==> src/rtl/cnn_pkg.sv <==
// rtl/cnn_pkg.sv - shared lane/word widths, FSM encoding and int8 lane helpers
package cnn_pkg;

  localparam int LANE_W = 8;
  localparam int WORD_W = 64;

  typedef enum logic [1:0] {
    ST_IDLE  = 2'd0,
    ST_READ  = 2'd1,
    ST_DRAIN = 2'd2,
    ST_FIN   = 2'd3
  } state_e;

  function automatic logic [LANE_W-1:0] lane_slice(input logic [WORD_W-1:0] w, input int idx);
    return w[idx*LANE_W +: LANE_W];
  endfunction

  function automatic logic [LANE_W-1:0] smax8(input logic [LANE_W-1:0] a, input logic [LANE_W-1:0] b);
    return ($signed(a) > $signed(b)) ? a : b;
  endfunction

  function automatic logic [LANE_W-1:0] relu8(input logic [LANE_W-1:0] x);
    return x[LANE_W-1] ? '0 : x;
  endfunction

endpackage

==> src/rtl/lane_max8.sv <==
// rtl/lane_max8.sv - combinational per-lane signed int8 max of two packed words
module lane_max8
  import cnn_pkg::*;
#(
  parameter int LANES = 8
) (
  input  logic [WORD_W-1:0] a_i,
  input  logic [WORD_W-1:0] b_i,
  output logic [WORD_W-1:0] y_o
);

  always_comb begin
    y_o = '0;
    for (int i = 0; i < LANES; i++) begin
      y_o[i*LANE_W +: LANE_W] = smax8(lane_slice(a_i, i), lane_slice(b_i, i));
    end
  end

endmodule

==> src/rtl/pool2x2_stage.sv <==
// rtl/pool2x2_stage.sv - 2x2/stride-2 int8 max pooling with optional ReLU over one feature bank
module pool2x2_stage
  import cnn_pkg::*;
#(
  parameter int IN_W   = 24,
  parameter int IN_H   = 24,
  parameter int ADDR_W = 12,
  parameter int LANES  = 8,
  parameter int RD_LAT = 2
) (
  input  logic              clk,
  input  logic              rst_n,
  input  logic              start,
  input  logic              relu_en,
  output logic              busy,
  output logic              done,
  output logic [ADDR_W-1:0] rd_addr_a,
  output logic [ADDR_W-1:0] rd_addr_b,
  input  logic [WORD_W-1:0] rd_data_a,
  input  logic [WORD_W-1:0] rd_data_b,
  output logic              wr_en,
  output logic [ADDR_W-1:0] wr_addr,
  output logic [WORD_W-1:0] wr_data
);

  localparam logic [ADDR_W-1:0] ROW_STEP   = ADDR_W'(IN_W);
  localparam logic [ADDR_W-1:0] LAST_COL   = ADDR_W'(IN_W - 2);
  localparam logic [ADDR_W-1:0] LAST_ROW   = ADDR_W'((IN_H - 2) * IN_W);
  localparam logic [1:0]        DRAIN_LAST = 2'(RD_LAT);

  state_e            state_q, state_d;
  logic              relu_q, relu_d;
  logic [ADDR_W-1:0] row_q, row_d;       // row base address, r*IN_W
  logic [ADDR_W-1:0] col_q, col_d;
  logic              phase_q, phase_d;
  logic [ADDR_W-1:0] addr_a_q, addr_a_d;
  logic [ADDR_W-1:0] addr_b_q, addr_b_d;
  logic              iss_v_q, iss_v_d;
  logic              iss_p_q, iss_p_d;
  logic [1:0]        drain_q, drain_d;
  logic [ADDR_W-1:0] nrow, ncol;

  logic [RD_LAT-1:0] tag_v_q, tag_p_q;
  logic              ret_v, ret_p;
  logic [WORD_W-1:0] hold_q, pair_max, quad_max, pooled;
  logic              wr_en_q;
  logic [ADDR_W-1:0] wr_addr_q, out_cnt_q;
  logic [WORD_W-1:0] wr_data_q;

  always_comb begin
    state_d  = state_q;
    relu_d   = relu_q;
    row_d    = row_q;
    col_d    = col_q;
    phase_d  = phase_q;
    addr_a_d = addr_a_q;
    addr_b_d = addr_b_q;
    iss_v_d  = 1'b0;
    iss_p_d  = 1'b0;
    drain_d  = drain_q;
    nrow     = row_q;
    ncol     = col_q + ADDR_W'(2);
    if (col_q == LAST_COL) begin
      ncol = '0;
      nrow = row_q + (ROW_STEP << 1);
    end

    case (state_q)
      ST_IDLE: begin
        if (start) begin
          state_d  = ST_READ;
          relu_d   = relu_en;
          row_d    = '0;
          col_d    = '0;
          phase_d  = 1'b0;
          addr_a_d = '0;
          addr_b_d = ROW_STEP;
          iss_v_d  = 1'b1;
        end
      end
      ST_READ: begin
        if (!phase_q) begin
          phase_d  = 1'b1;
          addr_a_d = row_q + col_q + ADDR_W'(1);
          addr_b_d = row_q + ROW_STEP + col_q + ADDR_W'(1);
          iss_v_d  = 1'b1;
          iss_p_d  = 1'b1;
        end else if (row_q == LAST_ROW && col_q == LAST_COL) begin
          state_d = ST_DRAIN;
          drain_d = '0;
        end else begin
          row_d    = nrow;
          col_d    = ncol;
          phase_d  = 1'b0;
          addr_a_d = nrow + ncol;
          addr_b_d = nrow + ROW_STEP + ncol;
          iss_v_d  = 1'b1;
        end
      end
      // RD_LAT+1 cycles lets the last phase-1 return land in wr_data before FIN
      ST_DRAIN: begin
        if (drain_q == DRAIN_LAST) state_d = ST_FIN;
        else drain_d = drain_q + 2'd1;
      end
      ST_FIN:  state_d = ST_IDLE;
      default: state_d = ST_IDLE;
    endcase
  end

  assign ret_v = tag_v_q[RD_LAT-1];
  assign ret_p = tag_p_q[RD_LAT-1];

  lane_max8 #(.LANES(LANES)) u_pair_max (.a_i(rd_data_a), .b_i(rd_data_b), .y_o(pair_max));
  lane_max8 #(.LANES(LANES)) u_quad_max (.a_i(hold_q),    .b_i(pair_max),  .y_o(quad_max));

  always_comb begin
    pooled = quad_max;
    if (relu_q) begin
      for (int i = 0; i < LANES; i++) begin
        pooled[i*LANE_W +: LANE_W] = relu8(lane_slice(quad_max, i));
      end
    end
  end

  always_ff @(posedge clk or negedge rst_n) begin
    if (!rst_n) begin
      state_q   <= ST_IDLE;
      relu_q    <= 1'b0;
      row_q     <= '0;
      col_q     <= '0;
      phase_q   <= 1'b0;
      addr_a_q  <= '0;
      addr_b_q  <= '0;
      iss_v_q   <= 1'b0;
      iss_p_q   <= 1'b0;
      drain_q   <= '0;
      tag_v_q   <= '0;
      tag_p_q   <= '0;
      hold_q    <= '0;
      wr_en_q   <= 1'b0;
      wr_addr_q <= '0;
      wr_data_q <= '0;
      out_cnt_q <= '0;
    end else begin
      state_q  <= state_d;
      relu_q   <= relu_d;
      row_q    <= row_d;
      col_q    <= col_d;
      phase_q  <= phase_d;
      addr_a_q <= addr_a_d;
      addr_b_q <= addr_b_d;
      iss_v_q  <= iss_v_d;
      iss_p_q  <= iss_p_d;
      drain_q  <= drain_d;
      tag_v_q[0] <= iss_v_q;
      tag_p_q[0] <= iss_p_q;
      for (int i = 1; i < RD_LAT; i++) begin
        tag_v_q[i] <= tag_v_q[i-1];
        tag_p_q[i] <= tag_p_q[i-1];
      end
      if (ret_v && !ret_p) hold_q <= pair_max;
      wr_en_q <= ret_v && ret_p;
      if (ret_v && ret_p) begin
        wr_data_q <= pooled;
        wr_addr_q <= out_cnt_q;
        out_cnt_q <= out_cnt_q + ADDR_W'(1);
      end else if (state_q == ST_IDLE && start) begin
        out_cnt_q <= '0;
      end
    end
  end

  assign busy      = (state_q != ST_IDLE);
  assign done      = (state_q == ST_FIN);
  assign rd_addr_a = addr_a_q;
  assign rd_addr_b = addr_b_q;
  assign wr_en     = wr_en_q;
  assign wr_addr   = wr_addr_q;
  assign wr_data   = wr_data_q;

endmodule
==> config.mk <==
export PLATFORM = ihp-sg13g2
export DESIGN_NAME = pool2x2_stage
export DESIGN_NICKNAME = d
export VERILOG_FILES = /design/src/rtl/cnn_pkg.sv /design/src/rtl/lane_max8.sv /design/src/rtl/pool2x2_stage.sv
export SDC_FILE = /design/constraint.sdc
export NUM_CORES = 1
export LEC_CHECK = 0
export ABC_AREA = 1
export BUFFER_PORTS_ARGS = -buffer_cell sg13g2_buf_2
export CORE_UTILIZATION = 30
export CTS_CLUSTER_SIZE = 8
export DETAILED_ROUTE_END_ITERATION = 8
export PLACE_DENSITY = 0.44
export REMOVE_ABC_BUFFERS = 1
export SKIP_CTS_REPAIR_TIMING = 1
export SYNTH_ARGS = -nofsm -noshare
export SYNTH_HDL_FRONTEND = slang
export SYNTH_SLANG_ARGS = --single-unit
==> constraint.sdc <==
create_clock -name clk -period 4.93 [get_ports clk]
set_clock_uncertainty 0.1 [all_clocks]
set_input_delay 0.986 -clock clk [delete_from_list [all_inputs] [get_ports clk]]
set_output_delay 0.986 -clock clk [all_outputs]
set_load 0.1 [all_outputs]
==> impl_metrics.csv, run 1 <==
group,metric,value,unit
cells_and_area,n_antenna_cell,0,
sta,slew_headroom,78.8,%
sta,final.setup.tns,0,ps
sta,period_minus_slack,3070,ps
global_routing,grt_overflow,0,
setup_path,reg2reg_setup_slack,2480,ps
job,cap_violations,0,
logic_synthesis,yosys_register_bits,206,
logic_synthesis,yosys_warnings,1,
setup_path,end_kind,"flop",
logic_synthesis,synthTopCellsByArea,"dfrbpq_1, nand2_1, inv_1, nand3_1, nor2_1",
cells_and_area,fin_nets,2361,
worst_hold_path,worstHoldPathCells,0,
sta,layout_setup_ws,1860,ps
clock_tree,cts_sinks,206,
floorplan,ios,235,
cells_and_area,layout-drive-gt1-share,14.7,%
clock_tree,clk_path_buf_depth,3,
logic_synthesis,syn-mean-instance-area,12.3,um2
power_and_ir_drop,power_density,287,nW/um2
sta,final-max-slew-violation-count,0,
logic_synthesis,yosysTopAreaCellShare,40.7,%
sta,rsz0062_at_grt,"false",
global_routing,grt_max_degree,9,
clock_tree,cts_inserted_buffers,31,
drt,vias,12700,
placement,io_buffers,234,
sta,max_freq,0.325,GHz
floorplan,fp.dieW,322,um
sta,hold_viol,0,
setup_path,cp.arrival,3110,ps
power_and_ir_drop,leakage,3450,nW
setup_path,crit_required,4960,ps
logic_synthesis,synth_area_leader_cell,"dfrbpq_1",
logic_synthesis,synth.cell_area,24800,um2
floorplan,fp.coreArea,81400,um2
logic_synthesis,ys.flop_type,"dfrbpq_1",
worst_hold_path,hp-class,"flop to flop",
placement,place_ws,1640,ps
global_routing,grt_pass1_vias,13100,
floorplan,fp.dieH,322,um
clock_tree,h-tree-depth,2,
floorplan,taps,0,
placement,gp_congestion,0.477,
placement,hpwl,46.8,mm
drt,dr.pass1.iters,4,
drt,drc,0,
logic_synthesis,synth_most_common_cell,"nand2_1",
sta,fanout_violations,0,
logic_synthesis,synth_common_cells,"nand2_1, inv_1, dfrbpq_1",
drt,wirelength,57.0,mm
global_routing,grt_pass1_wl,87.7,mm
clock_tree,clock_latency,260,ps
setup_path,start_kind,"input pin",
setup_path,r2r_cells,10,
logic_synthesis,ys_types,34,
cells_and_area,syn2layout_area_growth,11.5,%
sta,tightest_slew,532,ps
sta,setup_viol,0,
floorplan,dieArea,104000,um2
setup_path,path_max_fanout,8,
clock_tree,clkTransAtPathRegs,30,ps
clock_tree,clockRootBuffer,"buf_16",
global_routing,antenna_found_initial,0,
drt,ant_nets,0,
setup_path,critPathKind,"input pin to flop",
drt,viasPerCell,5.68,
floorplan,start_util,30.5,%
logic_synthesis,synth-seq-area-share,40.7,%
outcome,status,"finished, final reports clean",
power_and_ir_drop,max-vdd-ir-drop,0.00985,V
logic_synthesis,syn-instance-count,2012,
drt,drt_iter0_markers,540,
clock_tree,cts_tree,"built",
sta,post-route-period-util,62.3,%
drt,wl_per_cell,25.5,um
floorplan,fp-row-count,75,
global_routing,track_usage,7.07,%
## state kept, by name, indices dropped and copies added, names as in the netlist, 8 cells and up
name and flops:
out_cnt_q 12, col_q 12, rd_addr_b 9, row_q 8, wr_data 64, hold_q 64
wr_addr 12, rd_addr_a 12
## logic make-up after synthesis
group,after synthesis,synth area share (%)
simple gates,972,31.2
buf+inv,459,12.9
compound gates,343,13.2
flops,206,40.7
xor+xnor,27,1.58
mux,5,0.366
## final timing paths
path,to,start
min in group asynchronous,col_q[3],rst_n
worst min-delay path,tag_p_q[1],tag_p_q[0]
worst max-delay path,wr_data[16],rd_data_a[16]
max in group asynchronous,wr_data[10],rst_n
worst min register to register,tag_p_q[1],tag_p_q[0]
worst max register to register,col_q[11],state_q[0]
## layer usage
metal   GRT usage (%)  wire, um
Metal5              0         0
Metal4         0.0327       795
Metal3           11.7     25700
Metal2           17.0     30500
## final cells by class
type                            instances  area, um2
Clock buffer                           33       1500
Clock inverter                          1       7.26
Fill cell                            5576      53700
Inverter                              321       1780
Multi-Input combinational cell       1347      11500
Sequential cell                       206      10100
Timing Repair Buffer                  322       2760
## through the flow
stage | cell area [um2] | cells | utilization, % | power, W | hold WS [ps]
detailed placement | 26100 | 2196 | 32.1 | 0.00651 | 85.6
floorplan | 23400 | 1874 | - | 0.00564 | 83.6
global placement | 26100 | 2196 | 32.1 | 0.00651 | 84.8
global route | 27600 | 2230 | 34.0 | 0.00843 | 92.8
CTS | 27600 | 2230 | 34.0 | 0.00804 | 90.4
finish | 27600 | 2230 | 34.0 | 0.00794 | 91.2
## cells in the final DEF (no fill, tap or decap), types with 8 or more instances in the layout
master	synthesis	final
nor2_1	188	188
o21ai_1	133	133
nand2_2	35	35
nand2_1	504	504
a21oi_1	130	130
inv_2	8	9
nand3_1	155	155
xnor2_1	26	26
dfrbpq_1	206	206
nand2b_1	33	33
nor2b_1	12	12
nor2_2	8	8
nand3b_1	10	10
buf_1	78	88
buf_16	0	33
a22oi_1	73	73
inv_1	311	311
buf_2	27	234
## critical path: stages
cell and delay [ps]:
buf_2 100, inv_1 60, nor2_1 40, o21ai_1 40, nand2_1 70, nand2_1 40
nand2_1 60, nand2_1 40, nand2_1 50, nand2_1 50, nand2_2 80, buf_1 140
o21ai_1 280, inv_1 80, a21oi_1 110, nand4_1 150, nand3b_1 300, nand2_1 240
nand2_1 90, nand3_1 70, nand2_1 60
## report_power, final
part | internal [W] | switching [W] | total, W
Sequential | 0.00312 | 0.000249 | 0.00337
Clock | 0.000975 | 0.000526 | 0.00150
Combinational | 0.000748 | 0.00232 | 0.00307
Total | 0.00485 | 0.00309 | 0.00794
(Power assumes the default switching activity.)
==> run 2, diff against run 1 <==
Clock period 4.93 ns to 3 ns, I/O delays scaled along.
==> impl_metrics.csv, run 2 (synthesis results as in run 1) <==
group,metric,value,unit
outcome,status,"finished, final reports clean",
setup_path,path_delay_family,"simple AND/OR/NAND/NOR gates",
cells_and_area,multi_input_area,11500,um2
drt,viasPerCell,5.66,
sta,rsz0062_at_grt,"false",
setup_path,path_cells,"buf_2, inv_1, o21ai_1, nand2_1, nand2_1, nand2_1, nand2_1, nand2_1, nand2_1, nand2_2, buf_1, o21ai_1, nor2_1, a21oi_1, nor2_1, nor2b_1, nand2_1, nand2_1, nand2_1, nand2_1, nand2_1, nand2_1, nand3_1, nand2_1",
cells_and_area,final_common_cell,"nand2_1",
setup_path,critPathKind,"input pin to flop",
cells_and_area,layout-drive-gt1-share,14.8,%
job,cap_violations,0,
floorplan,taps,0,
sta,tightest_slew,491,ps
setup_path,timing.critical_path.buf_inv,3,
worst_hold_path,hp-class,"flop to flop",
placement,place_area,26300,um2
setup_path,cp.arrival,2540,ps
drt,wl_per_cell,25.3,um
clock_tree,cts_tree,"built",
power_and_ir_drop,power,0.0131,W
setup_path,reg2reg_setup_slack,590,ps
clock_tree,clock_latency,250,ps
drt,ant_nets,0,
floorplan,fp.dieH,322,um
floorplan,dieArea,104000,um2
global_routing,grt_pass1_vias,13100,
sta,period_minus_slack,2510,ps
cells_and_area,fin_nets,2381,
cells_and_area,final_cell_mix,"nand2_1, inv_1, buf_2",
cells_and_area,syn2layout_area_growth,12.1,%
cells_and_area,seqCellArea,10100,um2
floorplan,fp.coreArea,81400,um2
power_and_ir_drop,leakage,3450,nW
setup_path,cp.depth,24,
setup_path,end_kind,"flop",
sta,hold_viol,0,
floorplan,ios,235,
placement,hpwl,47.0,mm
cells_and_area,fillerInstances,5516,
drt,vias,12700,
power_and_ir_drop,power_density,471,nW/um2
setup_path,crit_path_end,"wr_data[17]",
global_routing,grt_pass1_wl,87.6,mm
setup_path,r2r-start,"col_q[1]",
sta,fin_hold_ws,91.7,ps
drt,drc,0,
floorplan,start_util,30.5,%
floorplan,fp.dieW,322,um
clock_tree,clockRootBuffer,"buf_16",
setup_path,r2r_cells,18,
setup_path,crit_required,3030,ps
cells_and_area,n_antenna_cell,0,
sta,slew_headroom,80.4,%
global_routing,track_usage,7.05,%
sta,fanout_violations,0,
drt,drt_iter0_markers,499,
clock_tree,cts_inserted_buffers,31,
setup_path,cpPeakStageDelay,240,ps
sta,max_freq,0.399,GHz
sta,layout_setup_ws,492,ps
sta,final-max-slew-violation-count,0,
power_and_ir_drop,max-vdd-ir-drop,0.0112,V
floorplan,fp-row-count,75,
drt,dr.pass1.iters,5,
setup_path,r2r_end,"rd_addr_b[11]",
clock_tree,clk_path_buf_depth,3,
placement,gp_congestion,0.482,
sta,post-route-period-util,83.6,%
sta,setup_viol,0,
clock_tree,h-tree-depth,2,
global_routing,grt_max_degree,9,
global_routing,antenna_found_initial,1,
placement,place_ws,276,ps
global_routing,grt_overflow,0,
setup_path,critical_path.most_common_cell,"nand2_1",
setup_path,crit_start,"rd_data_b[17]",
drt,wirelength,56.9,mm
setup_path,critPathSlowestCell,"o21ai_1",
sta,final.setup.tns,0,ps
clock_tree,clkTransAtPathRegs,20,ps
placement,io_buffers,234,
setup_path,start_kind,"input pin",
clock_tree,cts_sinks,206,
cells_and_area,fin_area,27800,um2
setup_path,path_max_fanout,8,
-- run 2: cell types whose count changed in the layout (fill, tap and decap cells not counted), sizes merged --
| cell | before | now |
|---|---|---|
| buf | 355 | 375 |
-- run 2: worst min-delay path by stage --
stage               startpoint  cells after the start         end
finish              tag_p_q[0]                      0  tag_p_q[1]
global route           iss_p_q                      0  tag_p_q[0]
detailed placement  tag_p_q[0]                      0  tag_p_q[1]
floorplan              iss_p_q                      0  tag_p_q[0]
global placement       iss_v_q                      0  tag_v_q[0]
CTS                    iss_p_q                      0  tag_p_q[0]
-- run 2: per-layer routing --
metal	up-vias	wire length, um	share of wire, %	global-route usage, %
Metal1	6938	-	-	-
Metal2	5640	30700	54	17.2
Metal3	165	25000	44	11.4
Metal4	0	1190	2.1	0.143
Metal5	-	0	0	0
-- run 2: final cells by class --
| cell class | count | share of cell area, % |
|---|---|---|
| flip-flops and latches | 206 | 36.3 |
| inverters | 321 | 6.40 |
| clock buffers | 33 | 5.39 |
| multi-input cells | 1347 | 41.4 |
| repair buffers | 342 | 10.5 |
| clock inverters | 1 | 0.0261 |
-- run 2: where the power goes --
part           internal, W  total [W]  switching (W)
Combinational      0.00127    0.00508        0.00381
Sequential         0.00513    0.00554       0.000407
Clock              0.00160    0.00246       0.000858
Total              0.00800     0.0131        0.00508
-- run 2: metrics by stage --
| step | utilization (%) | instances |
|---|---|---|
| final | 34.2 | 2250 |
| after global routing | 34.2 | 2250 |
| after CTS | 34.2 | 2250 |
| after detailed placement | 32.3 | 2216 |
| after global placement | 32.3 | 2216 |
| after floorplan | - | 1874 |
==> run 3, diff against run 2 <==
Settings changed: PLACE_DENSITY 0.44 to 0.46.
Clock period 3 ns to 2.2 ns, I/O delays scaled along.
==> impl_metrics.csv, run 3 (synthesis results as in run 1) <==
group,metric,value,unit
outcome,status,"finished, final reports clean",
clock_tree,cts_tree,"built",
global_routing,grt_overflow,0,
setup_path,start_kind,"flop",
drt,wirelength,58.4,mm
power_and_ir_drop,leakage,3320,nW
setup_path,end_kind,"flop",
cells_and_area,final_common_cell,"nand2_1",
sta,rsz0062_at_grt,"true",
clock_tree,clock_latency,260,ps
sta,max_freq,0.462,GHz
power_and_ir_drop,power,0.0183,W
clock_tree,cts_inserted_buffers,31,
global_routing,grt_max_degree,9,
drt,drt_iter0_markers,522,
drt,vias,13600,
placement,dp_cells,2461,
clock_tree,cts_sinks,206,
power_and_ir_drop,power_density,606,nW/um2
placement,hpwl,48.1,mm
setup_path,critPathKind,"flop to flop",
placement,io_buffers,234,
global_routing,grt_pass1_wl,89.4,mm
sta,setup_viol,0,
setup_path,crit_start,"col_q[2]",
sta,final-max-slew-violation-count,0,
sta,layout_setup_ws,34.1,ps
worst_hold_path,hp-class,"flop to flop",
global_routing,track_usage,7.16,%
sta,hold_viol,0,
job,cap_violations,0,
global_routing,antenna_found_initial,0,
setup_path,r2r-start,"col_q[2]",
sta,tightest_slew,589,ps
sta,period_minus_slack,2170,ps
floorplan,ios,235,
cells_and_area,layout-drive-gt1-share,16.0,%
drt,dr.pass1.iters,4,
clock_tree,clockRootBuffer,"buf_16",
floorplan,fp.dieW,322,um
floorplan,fp.dieH,322,um
placement,gp_congestion,0.486,
sta,post-route-period-util,98.5,%
floorplan,start_util,30.5,%
floorplan,dieArea,104000,um2
floorplan,taps,0,
setup_path,cp.arrival,2210,ps
clock_tree,clk_path_buf_depth,3,
placement,place_ws,-216,ps
cells_and_area,fin_cells,2525,
power_and_ir_drop,max-vdd-ir-drop,0.0192,V
cells_and_area,final_cell_mix,"nand2_1, buf_1, inv_1",
sta,fanout_violations,0,
setup_path,path_max_fanout,4,
drt,ant_nets,0,
cells_and_area,fin_nets,2656,
floorplan,fp.coreArea,81400,um2
drt,drc,0,
clock_tree,h-tree-depth,2,
worst_hold_path,min_from,"tag_p_q[0]",
global_routing,grt_pass1_vias,13800,
drt,wl_per_cell,23.1,um
drt,viasPerCell,5.40,
sta,slew_headroom,76.5,%
cells_and_area,fillerInstances,5519,
cells_and_area,n_antenna_cell,0,
clock_tree,clkTransAtPathRegs,30,ps
cells_and_area,syn2layout_area_growth,21.7,%
setup_path,crit_required,2240,ps
floorplan,fp-row-count,75,
run 3: changes by cell type in the layout (fill, tap and decap cells not counted), moves of 2 or more:
cell | previous run | this run
buf_4 | 1 | 12
nand2_1 | 504 | 490
buf_2 | 237 | 262
nand2_2 | 35 | 49
a21oi_2 | 1 | 5
nor2_1 | 188 | 184
inv_4 | 1 | 3
dfrbpq_1 | 206 | 204
inv_1 | 311 | 309
dfrbpq_2 | 0 | 2
nor2_2 | 8 | 12
a21oi_1 | 130 | 126
buf_1 | 104 | 334
buf_8 | 0 | 9
run 3: final cells by class:
class	instances	area (um2)	area share [%]
clock buffer	33	1500	4.96
sequential	206	10100	33.5
clock inverter	1	7.26	0.0241
multi-input combinational	1347	11600	38.4
inverter	321	1790	5.94
timing repair buffer	617	5190	17.2
run 3: path summary, 6_finish.rpt:
kind	cells after the start	end	slack [ps]
max in group asynchronous	4	wr_addr[9]	930
min in group asynchronous	2	out_cnt_q[0]	510
worst max-delay path	21	rd_addr_b[10]	30
worst min register to register	0	tag_p_q[1]	90
worst min-delay path	0	tag_p_q[1]	90
worst max register to register	21	rd_addr_b[10]	30
run 3: power by group:
part	internal [W]	switching [W]
sequential	0.00700	0.000560
clock	0.00218	0.00119
combinational	0.00203	0.00532
total	0.0112	0.00707
run 3: through the flow:
stage / hold WS, ps / util, % / setup TNS [ps] / instance area, um2
2_1_floorplan: 83.6 / - / -63260 / 23400
3_3_place_gp: 84.5 / 34.8 / -3080 / 28300
3_5_place_dp: 84.2 / 34.8 / -4180 / 28300
4_1_cts: 90.9 / 36.6 / -7.85 / 29800
5_1_grt: 94.1 / 37.1 / -360 / 30200
6_report: 91.9 / 37.1 / 0 / 30200
run 3: critical path, stage by stage, from the launching register on:
cell and delay [ps]:
dfrbpq_1 190, nand2_2 80, inv_4 30, nand3_1 120, nor2_2 80, nand2_2 110
buf_4 120, o21ai_1 110, nand2_1 90, nand2_2 80, nand3_1 100, nand2_1 60
nand2_2 70, nor2_2 80, nand2_2 80, nand2_2 50, nand3_1 130, nand2_1 90
xnor2_1 80, o21ai_1 100, nand2_1 80, nand2_1 40
run 3: layer usage:
layer	GRT usage [%]	wire length [um]	up-vias
Metal5	0	4	-
Metal4	0.0368	624	2
Metal3	11.6	25700	124
Metal2	17.5	32000	5998
Metal1	-	-	7503
